File: config.mk
export PLATFORM = asap7
export DESIGN_NAME = fetch_line_buffer
export DESIGN_NICKNAME = d
export VERILOG_FILES = /design/src/rtl/fetch_line_buffer_pkg.sv /design/src/rtl/fetch_line_buffer_sat_counter.sv /design/src/rtl/fetch_line_buffer.sv
export SDC_FILE = /design/constraint.sdc
export NUM_CORES = 1
export LEC_CHECK = 0
export BUFFER_PORTS_ARGS = -buffer_cell BUFx2_ASAP7_75t_R
export CAP_MARGIN = 20
export CORE_MARGIN = 2
export CORE_UTILIZATION = 24
export CORNER = WC
export CTS_BUF_LIST = BUFx16f_ASAP7_75t_R
export DETAILED_ROUTE_END_ITERATION = 12
export SETUP_SLACK_MARGIN = 20.0
export SKIP_LAST_GASP = 1
export SLEW_MARGIN = 5
export SYNTH_ARGS = -nofsm -noshare
export SYNTH_HDL_FRONTEND = slang
export SYNTH_SLANG_ARGS = --single-unit
File: constraint.sdc
# times in ps, capacitances in fF
create_clock -name clk -period 930 [get_ports clk]
set_clock_uncertainty 15 [all_clocks]
set_input_delay 139.5 -clock clk [delete_from_list [all_inputs] [get_ports clk]]
set_output_delay 139.5 -clock clk [all_outputs]
set_load 5 [all_outputs]
File: src/rtl/fetch_line_buffer_pkg.sv
// Shared types for the single-line instruction fetch buffer.
package fetch_line_buffer_pkg;
  localparam int FLB_ADDR_W = 12;
  localparam int FLB_LINE_W = 128;
  localparam int FLB_CNT_W  = 16;

  typedef logic [FLB_ADDR_W-1:0] lc3b_line_addr;
  typedef logic [FLB_LINE_W-1:0] lc3b_line;

  typedef enum logic {FLB_IDLE, FLB_FETCH} lc3b_flb_state;
endpackage

File: src/rtl/fetch_line_buffer_sat_counter.sv
// Saturating up-counter with synchronous clear taking priority over increment.
module sat_counter #(
  parameter int W = 16
) (
  input  logic         clk,
  input  logic         rst_n,
  input  logic         inc,
  input  logic         clr,
  output logic [W-1:0] count
);
  always_ff @(posedge clk or negedge rst_n) begin
    if (!rst_n)                     count <= '0;
    else if (clr)                   count <= '0;
    else if (inc && (count != '1))  count <= count + 1'b1;
  end
endmodule

File: src/rtl/fetch_line_buffer.sv
// One-line zero-wait ifetch buffer in front of the icache, with data-side
// write snooping so stale code is never returned, plus hit/miss counters.
module fetch_line_buffer
  import fetch_line_buffer_pkg::*;
#(
  parameter int ADDR_W = FLB_ADDR_W,
  parameter int LINE_W = FLB_LINE_W,
  parameter int CNT_W  = FLB_CNT_W
) (
  input  logic              clk,
  input  logic              rst_n,
  input  logic              up_cyc,
  input  logic              up_stb,
  input  logic              up_we,
  input  logic [ADDR_W-1:0] up_adr,
  output logic [LINE_W-1:0] up_dat_s,
  output logic              up_ack,
  output logic              dn_cyc,
  output logic              dn_stb,
  output logic              dn_we,
  output logic [ADDR_W-1:0] dn_adr,
  input  logic [LINE_W-1:0] dn_dat_s,
  input  logic              dn_ack,
  input  logic              snoop_we,
  input  logic [ADDR_W-1:0] snoop_adr,
  input  logic              cnt_clear,
  output logic [CNT_W-1:0]  hit_count,
  output logic [CNT_W-1:0]  miss_count
);
  lc3b_flb_state     state;
  logic              valid;
  logic              poison;
  logic [ADDR_W-1:0] tag;
  logic [ADDR_W-1:0] fill_adr;
  logic [LINE_W-1:0] line;

  logic req, snoop_hit, hit, fetching, fill_poison, fill_ok, bypass, miss_start;
  logic unused_we;

  assign unused_we   = up_we;
  assign req         = up_cyc & up_stb;
  assign fetching    = (state == FLB_FETCH);
  assign snoop_hit   = snoop_we & valid & (snoop_adr == tag);
  assign hit         = req & valid & (up_adr == tag) & ~snoop_hit & ~fetching;
  assign miss_start  = ~fetching & req & ~hit & ~snoop_hit;
  // A write to the line in flight, even in the ack cycle, invalidates the fill.
  assign fill_poison = poison | (snoop_we & (snoop_adr == fill_adr));
  assign fill_ok     = fetching & dn_ack & ~fill_poison;
  assign bypass      = fill_ok & req & (up_adr == fill_adr);

  assign up_ack   = hit | bypass;
  assign up_dat_s = bypass ? dn_dat_s : line;
  assign dn_cyc   = fetching;
  assign dn_stb   = fetching;
  assign dn_we    = 1'b0;
  assign dn_adr   = fill_adr;

  always_ff @(posedge clk or negedge rst_n) begin
    if (!rst_n) begin
      state    <= FLB_IDLE;
      valid    <= 1'b0;
      poison   <= 1'b0;
      tag      <= '0;
      fill_adr <= '0;
      line     <= '0;
    end else begin
      if (snoop_hit) valid <= 1'b0;
      case (state)
        FLB_IDLE: begin
          if (miss_start) begin
            fill_adr <= up_adr;
            poison   <= 1'b0;
            state    <= FLB_FETCH;
          end
        end
        FLB_FETCH: begin
          if (dn_ack) begin
            state  <= FLB_IDLE;
            poison <= 1'b0;
            if (!fill_poison) begin
              line  <= dn_dat_s;
              tag   <= fill_adr;
              valid <= 1'b1;
            end else begin
              valid <= 1'b0;
            end
          end else begin
            poison <= fill_poison;
          end
        end
        default: state <= FLB_IDLE;
      endcase
    end
  end

  sat_counter #(.W(CNT_W)) u_hit (
    .clk(clk), .rst_n(rst_n), .inc(hit), .clr(cnt_clear), .count(hit_count)
  );

  sat_counter #(.W(CNT_W)) u_miss (
    .clk(clk), .rst_n(rst_n), .inc(fill_ok), .clr(cnt_clear), .count(miss_count)
  );
endmodule
==> impl_metrics.py, run 1 <==
metrics = {
    "status": {
        "status": "finished, final reports clean",
    },
    "sta": {
        "grt_setup_unrepaired": "no",
        "fin_setup_tns_ps": 0,
        "finalCriticalPeriod_ps": 855,
        "drv_slew": 0,
        "worst_pin_slew_ps": 231,
        "timing.final.crit_share": 0.920,
        "relSlewSlack": 0.277,
        "hold_viol": 0,
        "setup_viol": 0,
        "max_freq_mhz": 1170,
    },
    "detailed_routing": {
        "routedWlPerCell_um": 2.31,
        "vias": 11881,
        "drc": 0,
        "drtIter0Drc": 258,
        "viasPerCell": 6.49,
        "drtAntennaViolNets": 0,
        "firstDrtPassIters": 4,
        "wl_mm": 4.22,
    },
    "finish": {
        "drive_above_1_share": 0.386,
        "final_cell_mix": "BUFx2 (341), DFFASRHQNx1 (187), TIEHIx1 (187), NAND2x1 (155), AO21x1 (149)",
        "final_common_cell": "BUFx2",
        "nNetsFinal": 1743,
        "fill_cells": 2960,
        "diodes": 0,
        "area_delta_synth_final_pct": 26.8,
        "fin_util": 0.307,
    },
    "clock_network": {
        "cts_setup_buffers": 0,
        "cts.sinks": 187,
        "h-tree-depth": 4,
        "root_buffer": "BUFx16f",
        "cts_hold_buf": 0,
        "cts_buffers": 17,
        "clk_pin_slew_ps": 22,
        "post_cts_resized": 0,
        "ctsLongestPathBuffers": 2,
        "clk_latency_ps": 93,
        "cts_tree": "done",
    },
    "synthesis": {
        "ys_types": 33,
        "ys_warn_count": 1,
        "syn-cell-area_um2": 157,
        "synth_ff_type": "DFFASRHQNx1",
        "synth_top_cells_by_area": "DFFASRHQNx1 (45%), OA21x2 (9.6%), NAND2x1 (8.6%)",
        "async_reset_ff_frac": 1.00,
        "yosys.area.top_type": "DFFASRHQNx1",
        "ys_seq_elements": 187,
        "ys_seq_area_frac": 0.452,
        "synth.top_cell.area_share": 0.452,
        "syn_inst": 1103,
        "avgSynthCellArea_um2": 0.142,
    },
    "die": {
        "rows": 94,
        "io_pins": 336,
        "fp.dieW_um": 29.6,
        "die_h_um": 29.6,
        "start_util": 0.242,
        "core_area_um2": 647,
        "dieArea_um2": 874,
    },
    "placed_design": {
        "gp_congestion": 0.573,
        "port_buffers": 333,
        "place_hpwl_mm": 3.24,
    },
    "global_route": {
        "first_global_vias": 10634,
        "grtUsageTotal": 0.0574,
        "overflow": 0,
        "grt_max_degree": 89,
        "grt_pass1_wl_mm": 6.25,
    },
    "pwr": {
        "power_density_nw_per_um2": 3860,
        "peakVddDrop_v": 0.00132,
        "p_leak_nw": 1910,
    },
    "critical_path": {
        "timing.rr.start": "u_hit.count[0]$_DFFE_PN0P_",
        "crit_top_cell": "BUFx2",
        "worstPathArrival_ps": 701,
        "criticalPathCategory": "flip-flop to output port",
        "worst_path_largest_cell_delay_ps": 119,
        "path_buf_inv": 3,
        "path_max_fanout": 21,
        "cp-start-kind": "flip-flop",
        "crit_chain": "XNOR2x2 -> OR5x1 -> OA31x2 -> NAND3x1 -> BUFx2 -> BUFx2 -> NAND2x1 -> OA21x2 -> BUFx2",
        "critPathLaunch": "dn_adr[8]$_DFFE_PN0P_",
        "reg2reg_slack_ps": 227,
        "cp.required_ps": 776,
        "cp-end-kind": "output port",
        "critPathSlowestCell": "DFFASRHQNx1",
        "crit_family": "buffers and inverters",
    },
    "job": {
        "drv_cap": 0,
    },
    "hold_path": {
        "hold_path.class": "primary input to async pin",
    },
}
[per-layer routing]
layer	part of all wire	wire (um)	global-route usage
M7	0	0	0
M6	0	0	0
M5	0.068	287	0.0275
M4	0.15	637	0.0384
M3	0.41	1740	0.0979
M2	0.37	1560	0.123
[through the flow]
step	hold slack (ps)	cells	instance area [um^2]	total power, W	setup WS [ps]
2_1_floorplan	70.4	1289	165	0.000508	254
6_report	34.4	1830	199	0.000767	74.8
3_5_place_dp	76.5	1800	192	0.000589	127
5_1_grt	42.4	1830	199	0.000796	44.0
3_3_place_gp	74.3	1800	192	0.000587	129
4_1_cts	50.7	1830	199	0.000774	67.8
[synth_stat cells (all sizes together), types with 6 or more instances]
library cell / number
AND2: 13
AND3: 19
AND4: 6
AO21: 149
AOI21: 10
BUF: 80
DFFASRHQN: 187
INV: 50
NAND2: 155
NOR2: 146
OA21: 147
OA211: 6
OAI21: 10
OR3: 16
OR4: 17
OR5: 7
XNOR2: 34
XOR2: 27
[sequential cells by signal, indices dropped and copies added (netlist names)]
name / flops
tag: 12
poison: 1
u_hit.count: 16
u_miss.count: 16
line: 128
dn_adr: 12
valid: 1
dn_cyc: 1
[layout make-up]
type                    instances  area, um^2  share of cell area
multi-input cells             784        77.6               0.390
flip-flops and latches        187        70.9               0.357
repair buffers                355        26.6               0.134
tie cells                     188        8.22              0.0414
well taps                     236        6.88              0.0346
clock buffers                  17        5.45              0.0274
inverters                      50        2.19              0.0110
clock inverters                13        1.02             0.00513
[path summary, 6_finish.rpt]
| check | to | cells past startpoint |
|---|---|---|
| max reg2reg | u_hit.count[5]$_DFFE_PN0P_ | 7 |
| min reg2reg | u_hit.count[15]$_DFFE_PN0P_ | 1 |
| min in group clk | line[1]$_DFFE_PN0P_ | 2 |
| min | u_miss.count[12]$_DFFE_PN0P_ | 1 |
| max in group asynchronous | line[57]$_DFFE_PN0P_ | 2 |
| max | up_dat_s[3] | 9 |
[worst register-to-register path, delay by kind of cell (launching register included)]
family / cells / stage delay (ps)
DFF: 1 / 119
and+or+nand+nor: 4 / 383
buffers and inverters: 1 / 78
AOI/OAI and AO/OA: 2 / 92
[cells by family after synthesis]
logic type      count (synthesis)  synth area share
simple gates                  393             0.226
other cells                     2          0.000558
flops                         187             0.452
compound gates                330             0.207
buf+inv                       130            0.0522
xor+xnor                       61            0.0624
[power by group]
| part | internal [W] | leakage (nW) | switching, W |
|---|---|---|---|
| Combinational | 0.000162 | 1350 | 0.000164 |
| Sequential | 0.000214 | 422 | 0.0000425 |
| Clock | 0.000103 | 136 | 0.0000793 |
Power figures use the tool's default switching activity.
==> run 2, diff against run 1 <==
--- a/config.mk
+++ b/config.mk
@@ -5,7 +5,8 @@
 export SDC_FILE = /design/constraint.sdc
 export NUM_CORES = 1
 export LEC_CHECK = 0
-export BUFFER_PORTS_ARGS = -buffer_cell BUFx2_ASAP7_75t_R
+export ABC_AREA = 1
+export BUFFER_PORTS_ARGS = -buffer_cell BUFx4_ASAP7_75t_R
 export CAP_MARGIN = 20
 export CORE_MARGIN = 2
 export CORE_UTILIZATION = 24
==> impl_metrics.py, run 2 <==
metrics = {
    "sta": {
        "relSlewSlack": 0.145,
        "fin_setup_tns_ps": 0,
        "grt_setup_unrepaired": "no",
        "timing.final.crit_share": 0.947,
        "drv_slew": 0,
        "max_freq_mhz": 1140,
        "hold_viol": 0,
        "setup_viol": 0,
        "setup_slack_ps": 49.4,
        "finalCriticalPeriod_ps": 881,
        "worst_pin_slew_ps": 274,
    },
    "synthesis": {
        "yosys.area.top_type": "DFFASRHQNx1",
        "ys_warn_count": 1,
        "avgSynthCellArea_um2": 0.127,
        "synth.top_cell.area_share": 0.329,
        "synthTopCellsByCount": "NAND2x1 (260), INVx1 (213), DFFASRHQNx1 (187), OAI21x1 (169), NAND3x1 (159)",
        "ys_seq_elements": 187,
        "synth_ff_type": "DFFASRHQNx1",
        "synth.most_common_cell": "NAND2x1",
        "ys_types": 35,
        "async_reset_ff_frac": 1.00,
        "syn-cell-area_um2": 215,
        "ys_seq_area_frac": 0.329,
        "syn_inst": 1701,
        "synth_top_cells_by_area": "DFFASRHQNx1 (33%), NAND3x1 (12%), NAND2x1 (11%)",
    },
    "pwr": {
        "pwr-share-seq": 0.287,
        "p_comb_frac": 0.462,
        "peakVddDrop_v": 0.00142,
        "p_leak_nw": 2610,
        "intPower_w": 0.000469,
        "switching_share": 0.416,
        "pwr-share-clk": 0.251,
        "power_density_nw_per_um2": 3020,
        "switchingPower_w": 0.000336,
    },
    "clock_network": {
        "cts_tree": "done",
        "root_buffer": "BUFx16f",
        "clk_pin_slew_ps": 25,
        "cts_buffers": 17,
        "h-tree-depth": 4,
        "clk_latency_ps": 90,
        "ctsLongestPathBuffers": 2,
        "cts.sinks": 187,
    },
    "detailed_routing": {
        "firstDrtPassIters": 4,
        "vias": 16341,
        "drtAntennaViolNets": 0,
        "drtIter0Drc": 236,
        "wl_mm": 6.14,
        "viasPerCell": 6.72,
        "routedWlPerCell_um": 2.53,
        "drc": 0,
    },
    "die": {
        "rows": 110,
        "io_pins": 336,
        "start_util": 0.243,
        "core_area_um2": 887,
        "dieArea_um2": 1150,
        "die_h_um": 34.0,
        "fp.dieW_um": 34.0,
    },
    "finish": {
        "final_common_cell": "BUFx4",
        "fill_cells": 4319,
        "area_delta_synth_final_pct": 24.1,
        "largest_register_ffs": 128,
        "fin_cells": 2430,
        "final_cell_mix": "BUFx4 (332), NAND2x1 (260), INVx1 (211), DFFASRHQNx1 (187), TIEHIx1 (187)",
        "diodes": 0,
        "top_register": "line",
        "nNetsFinal": 2301,
        "top_regs": "line (128), u_hit.count (16), u_miss.count (16)",
        "fin_util": 0.301,
        "drive_above_1_share": 0.232,
    },
    "global_route": {
        "grtUsageTotal": 0.0636,
        "grt_pass1_wl_mm": 8.99,
        "grt_max_degree": 68,
        "first_global_vias": 14626,
        "overflow": 0,
    },
    "critical_path": {
        "timing.rr.start": "dn_adr[0]$_DFFE_PN0P_",
        "worstPathArrival_ps": 726,
        "cp.required_ps": 776,
        "critPathSlowestCell": "DFFASRHQNx1",
        "cp-end-kind": "output port",
        "worst-r2r-cell-count": 10,
        "criticalPathCategory": "flip-flop to output port",
        "path_max_fanout": 32,
        "cp-start-kind": "flip-flop",
        "crit_chain": "NAND2x1 -> OA21x2 -> NAND2x1 -> NOR2x1 -> AND4x1 -> BUFx6f -> BUFx6f -> NAND3x1 -> NAND2x1 -> BUFx4",
        "crit_top_cell": "NAND2x1",
        "r2r-end": "line[105]$_DFFE_PN0P_",
        "reg2reg_slack_ps": 239,
        "worst_path_largest_cell_delay_ps": 138,
    },
    "placed_design": {
        "gp_congestion": 0.568,
        "dp.cells": 2386,
        "port_buffers": 333,
        "dpl_worst_slack_ps": 103,
        "place_hpwl_mm": 4.58,
    },
    "status": {
        "status": "finished, final reports clean",
    },
    "hold_path": {
        "hold_path.class": "primary input to async pin",
    },
    "job": {
        "drv_cap": 0,
    },
}
==> run 2: worst max path at each step <==
stage                                      from             to  depth (start not counted)
final                     dn_adr[6]$_DFFE_PN0P_  up_dat_s[110]                         10
after global placement                up_adr[5]    up_dat_s[7]                          9
after global routing      dn_adr[0]$_DFFE_PN0P_  up_dat_s[103]                         12
after detailed placement              up_adr[5]    up_dat_s[7]                          9
after CTS                 dn_adr[2]$_DFFE_PN0P_   up_dat_s[89]                         11
after floorplan                    snoop_adr[7]   up_dat_s[34]                         12
==> run 2: power groups by stage <==
| stage | sequential [W] | clock (W) | combinational, W |
|---|---|---|---|
| 6_report | 0.000232 | 0.000203 | 0.000373 |
| 5_1_grt | 0.000234 | 0.000214 | 0.000393 |
| 4_1_cts | 0.000234 | 0.000207 | 0.000373 |
| 3_3_place_gp | 0.000236 | 0 | 0.000372 |
| 2_1_floorplan | 0.000220 | 0 | 0.000281 |
| 3_5_place_dp | 0.000236 | 0 | 0.000372 |
==> run 2: layer usage <==
layer	vias up	routed length (um)	share of wire	track usage
M5	2	580	0.094	0.0383
M6	0	0	0	0
M1	6160	-	-	-
M3	791	2750	0.45	0.117
M2	9082	2230	0.36	0.131
M7	-	0	0	0
M4	306	576	0.094	0.0283
==> run 2: logic make-up (layout without fill, tap and decap cells) <==
group	count (synthesis)	count (layout)	synth area share
flops	187	187	0.329
xor+xnor	40	40	0.0298
simple gates	736	736	0.358
other cells	2	188	0.000406
compound gates	374	374	0.184
buf+inv	362	629	0.0993
==> run 2: layout make-up <==
| type | instances | area, um^2 | area share |
|---|---|---|---|
| clock buffer | 17 | 5.45 | 0.0204 |
| clock inverter | 15 | 2.99 | 0.0112 |
| inverter | 216 | 9.68 | 0.0362 |
| multi-input combinational | 1150 | 123 | 0.460 |
| sequential | 187 | 70.9 | 0.265 |
| tap | 276 | 8.05 | 0.0301 |
| tie | 188 | 8.22 | 0.0308 |
| timing repair buffer | 381 | 38.9 | 0.146 |
==> run 2: per-stage QoR <==
stage / hold slack [ps] / total power [W] / area (um^2)
after floorplan: 64.4 / 0.000501 / 223
after global placement: 66.6 / 0.000608 / 258
after detailed placement: 68.0 / 0.000608 / 258
after CTS: 50.8 / 0.000814 / 266
after global routing: 44.3 / 0.000842 / 267
final: 43.4 / 0.000808 / 267
==> run 2: worst max-delay path, delay by kind of cell, from the launching register on <==
kind                   cells  cell delay [ps]
AO/OA/AOI/OAI              1               41
AND/OR/NAND/NOR            6              206
flip-flops                 1              138
buffers and inverters      3              184
==> run 2: what timing repair did <==
| item | in CTS | in global routing |
|---|---|---|
| gates resized for setup | 0 | 2 |
| hold buffers | 0 | 0 |
| endpoints found under the setup margin | 0 | 61 |
| setup buffers | 0 | 12 |
==> run 3, diff against run 2 <==
--- a/config.mk
+++ b/config.mk
@@ -11,7 +11,7 @@
 export CORE_MARGIN = 2
 export CORE_UTILIZATION = 24
 export CORNER = WC
-export CTS_BUF_LIST = BUFx16f_ASAP7_75t_R
+export CTS_BUF_LIST = BUFx4_ASAP7_75t_R BUFx8_ASAP7_75t_R
 export DETAILED_ROUTE_END_ITERATION = 12
 export SETUP_SLACK_MARGIN = 20.0
 export SKIP_LAST_GASP = 1
==> impl_metrics.py, run 3 (synthesis results as in run 2) <==
metrics = {
    "status": {
        "status": "finished, final reports clean",
    },
    "critical_path": {
        "path_max_fanout": 32,
        "timing.rr.start": "dn_adr[0]$_DFFE_PN0P_",
        "worstPathArrival_ps": 721,
        "cp-end-kind": "output port",
        "cp.required_ps": 776,
        "worst-r2r-cell-count": 10,
        "cp-start-kind": "flip-flop",
        "reg2reg_slack_ps": 244,
        "r2r-end": "line[27]$_DFFE_PN0P_",
        "criticalPathCategory": "flip-flop to output port",
    },
    "finish": {
        "drive_above_1_share": 0.238,
        "nNetsFinal": 2319,
        "top_regs": "line (128), u_hit.count (16), u_miss.count (16)",
        "fin_cells": 2448,
        "regArea_um2": 70.9,
        "area_delta_synth_final_pct": 23.7,
        "multi_input_area_um2": 123,
        "fill_cells": 4341,
        "final_cell_mix": "BUFx4 (332), NAND2x1 (260), INVx1 (211), DFFASRHQNx1 (187), TIEHIx1 (187)",
        "diodes": 0,
        "top_register": "line",
        "largest_register_ffs": 128,
        "final_common_cell": "BUFx4",
    },
    "global_route": {
        "first_global_vias": 14580,
        "overflow": 0,
        "grt_pass1_wl_mm": 8.98,
        "grtUsageTotal": 0.0635,
        "grt_max_degree": 68,
    },
    "clock_network": {
        "cts_buffers": 17,
        "cts_tree": "done",
        "cts.sinks": 187,
        "clk_pin_slew_ps": 36,
        "root_buffer": "BUFx8",
        "h-tree-depth": 4,
        "ctsLongestPathBuffers": 2,
        "clk_latency_ps": 104,
        "cts_hold_buf": 0,
    },
    "sta": {
        "setup_viol": 0,
        "timing.final.crit_share": 0.942,
        "grt_setup_unrepaired": "no",
        "finalCriticalPeriod_ps": 876,
        "fin_setup_tns_ps": 0,
        "hold_viol": 0,
        "worst_pin_slew_ps": 274,
        "max_freq_mhz": 1140,
        "drv_slew": 0,
        "setup_slack_ps": 54.3,
        "relSlewSlack": 0.144,
    },
    "detailed_routing": {
        "routedWlPerCell_um": 2.50,
        "drtAntennaViolNets": 0,
        "viasPerCell": 6.68,
        "firstDrtPassIters": 4,
        "wl_m3_mm": 2.74,
        "route.m4.wl_um": 599,
        "drtIter0Drc": 239,
        "wl_m2_mm": 2.21,
        "drc": 0,
        "wl_mm": 6.12,
        "vias": 16349,
    },
    "placed_design": {
        "gp_congestion": 0.568,
        "dp.cells": 2386,
        "port_buffers": 333,
        "place_hpwl_mm": 4.58,
        "dpl_worst_slack_ps": 103,
    },
    "pwr": {
        "peakVddDrop_v": 0.000891,
        "power_density_nw_per_um2": 2830,
        "p_leak_nw": 2580,
    },
    "die": {
        "fp.dieW_um": 34.0,
        "die_h_um": 34.0,
        "start_util": 0.243,
        "dieArea_um2": 1150,
        "io_pins": 336,
        "rows": 110,
        "core_area_um2": 887,
    },
    "job": {
        "drv_cap": 0,
    },
    "hold_path": {
        "hold_path.class": "primary input to async pin",
    },
}
-- run 3: where the power goes --
group,internal [W],total (W),switching (W)
logic,0.000160,0.000378,0.000216
registers,0.000203,0.000230,0.0000264
clock network,0.0000613,0.000146,0.0000846
total,0.000424,0.000754,0.000327
-- run 3: worst max-delay path, stage by stage, from the launching register on --
cell         delay, ps
DFFASRHQNx1        123
BUFx2               48
XNOR2x2             56
NOR2x1              20
AND4x1              68
BUFx6f              69
BUFx6f              71
NAND3x1             32
NAND2x1             27
BUFx4               47
-- run 3: final cells by class --
cell class,instances,share of cell area
multi-input cells,1150,0.462
flip-flops and latches,187,0.266
repair buffers,399,0.152
inverters,216,0.0364
tie cells,188,0.0309
well taps,276,0.0302
clock buffers,18,0.0118
clock inverters,14,0.0110
-- run 3: timing repair --
action / in CTS / in global routing
endpoints found under the setup margin: 21 / 102
setup buffers: 2 / 28
gates resized for setup: 2 / 1
cloned: 0 / 0
pin swaps: 0 / 1
-- run 3: stage by stage --
step / utilization / power (W) / area [um^2] / hold WS (ps)
4_1_cts: 0.298 / 0.000756 / 264 / 29.5
2_1_floorplan: - / 0.000501 / 223 / 64.4
5_1_grt: 0.300 / 0.000787 / 266 / 20.6
3_3_place_gp: 0.291 / 0.000608 / 258 / 66.6
6_report: 0.300 / 0.000754 / 266 / 28.5
3_5_place_dp: 0.291 / 0.000608 / 258 / 68.0
-- run 3: worst max-delay path by stage --
| stage | startpoint | end | slack, ps |
|---|---|---|---|
| floorplan | snoop_adr[7] | up_dat_s[34] | 239 |
| global placement | up_adr[5] | up_dat_s[7] | 104 |
| detailed placement | up_adr[5] | up_dat_s[7] | 103 |
| CTS | dn_adr[0]$_DFFE_PN0P_ | up_dat_s[89] | 23 |
| finish | dn_adr[9]$_DFFE_PN0P_ | up_dat_s[110] | 54 |
| global route | dn_adr[0]$_DFFE_PN0P_ | up_dat_s[110] | 20 |
-- run 3: layer usage --
layer  track usage  part of all wire
M4          0.0291             0.098
M2           0.132              0.36
M7               0                 0
M3           0.116              0.45
M5          0.0367             0.092
M6               0                 0
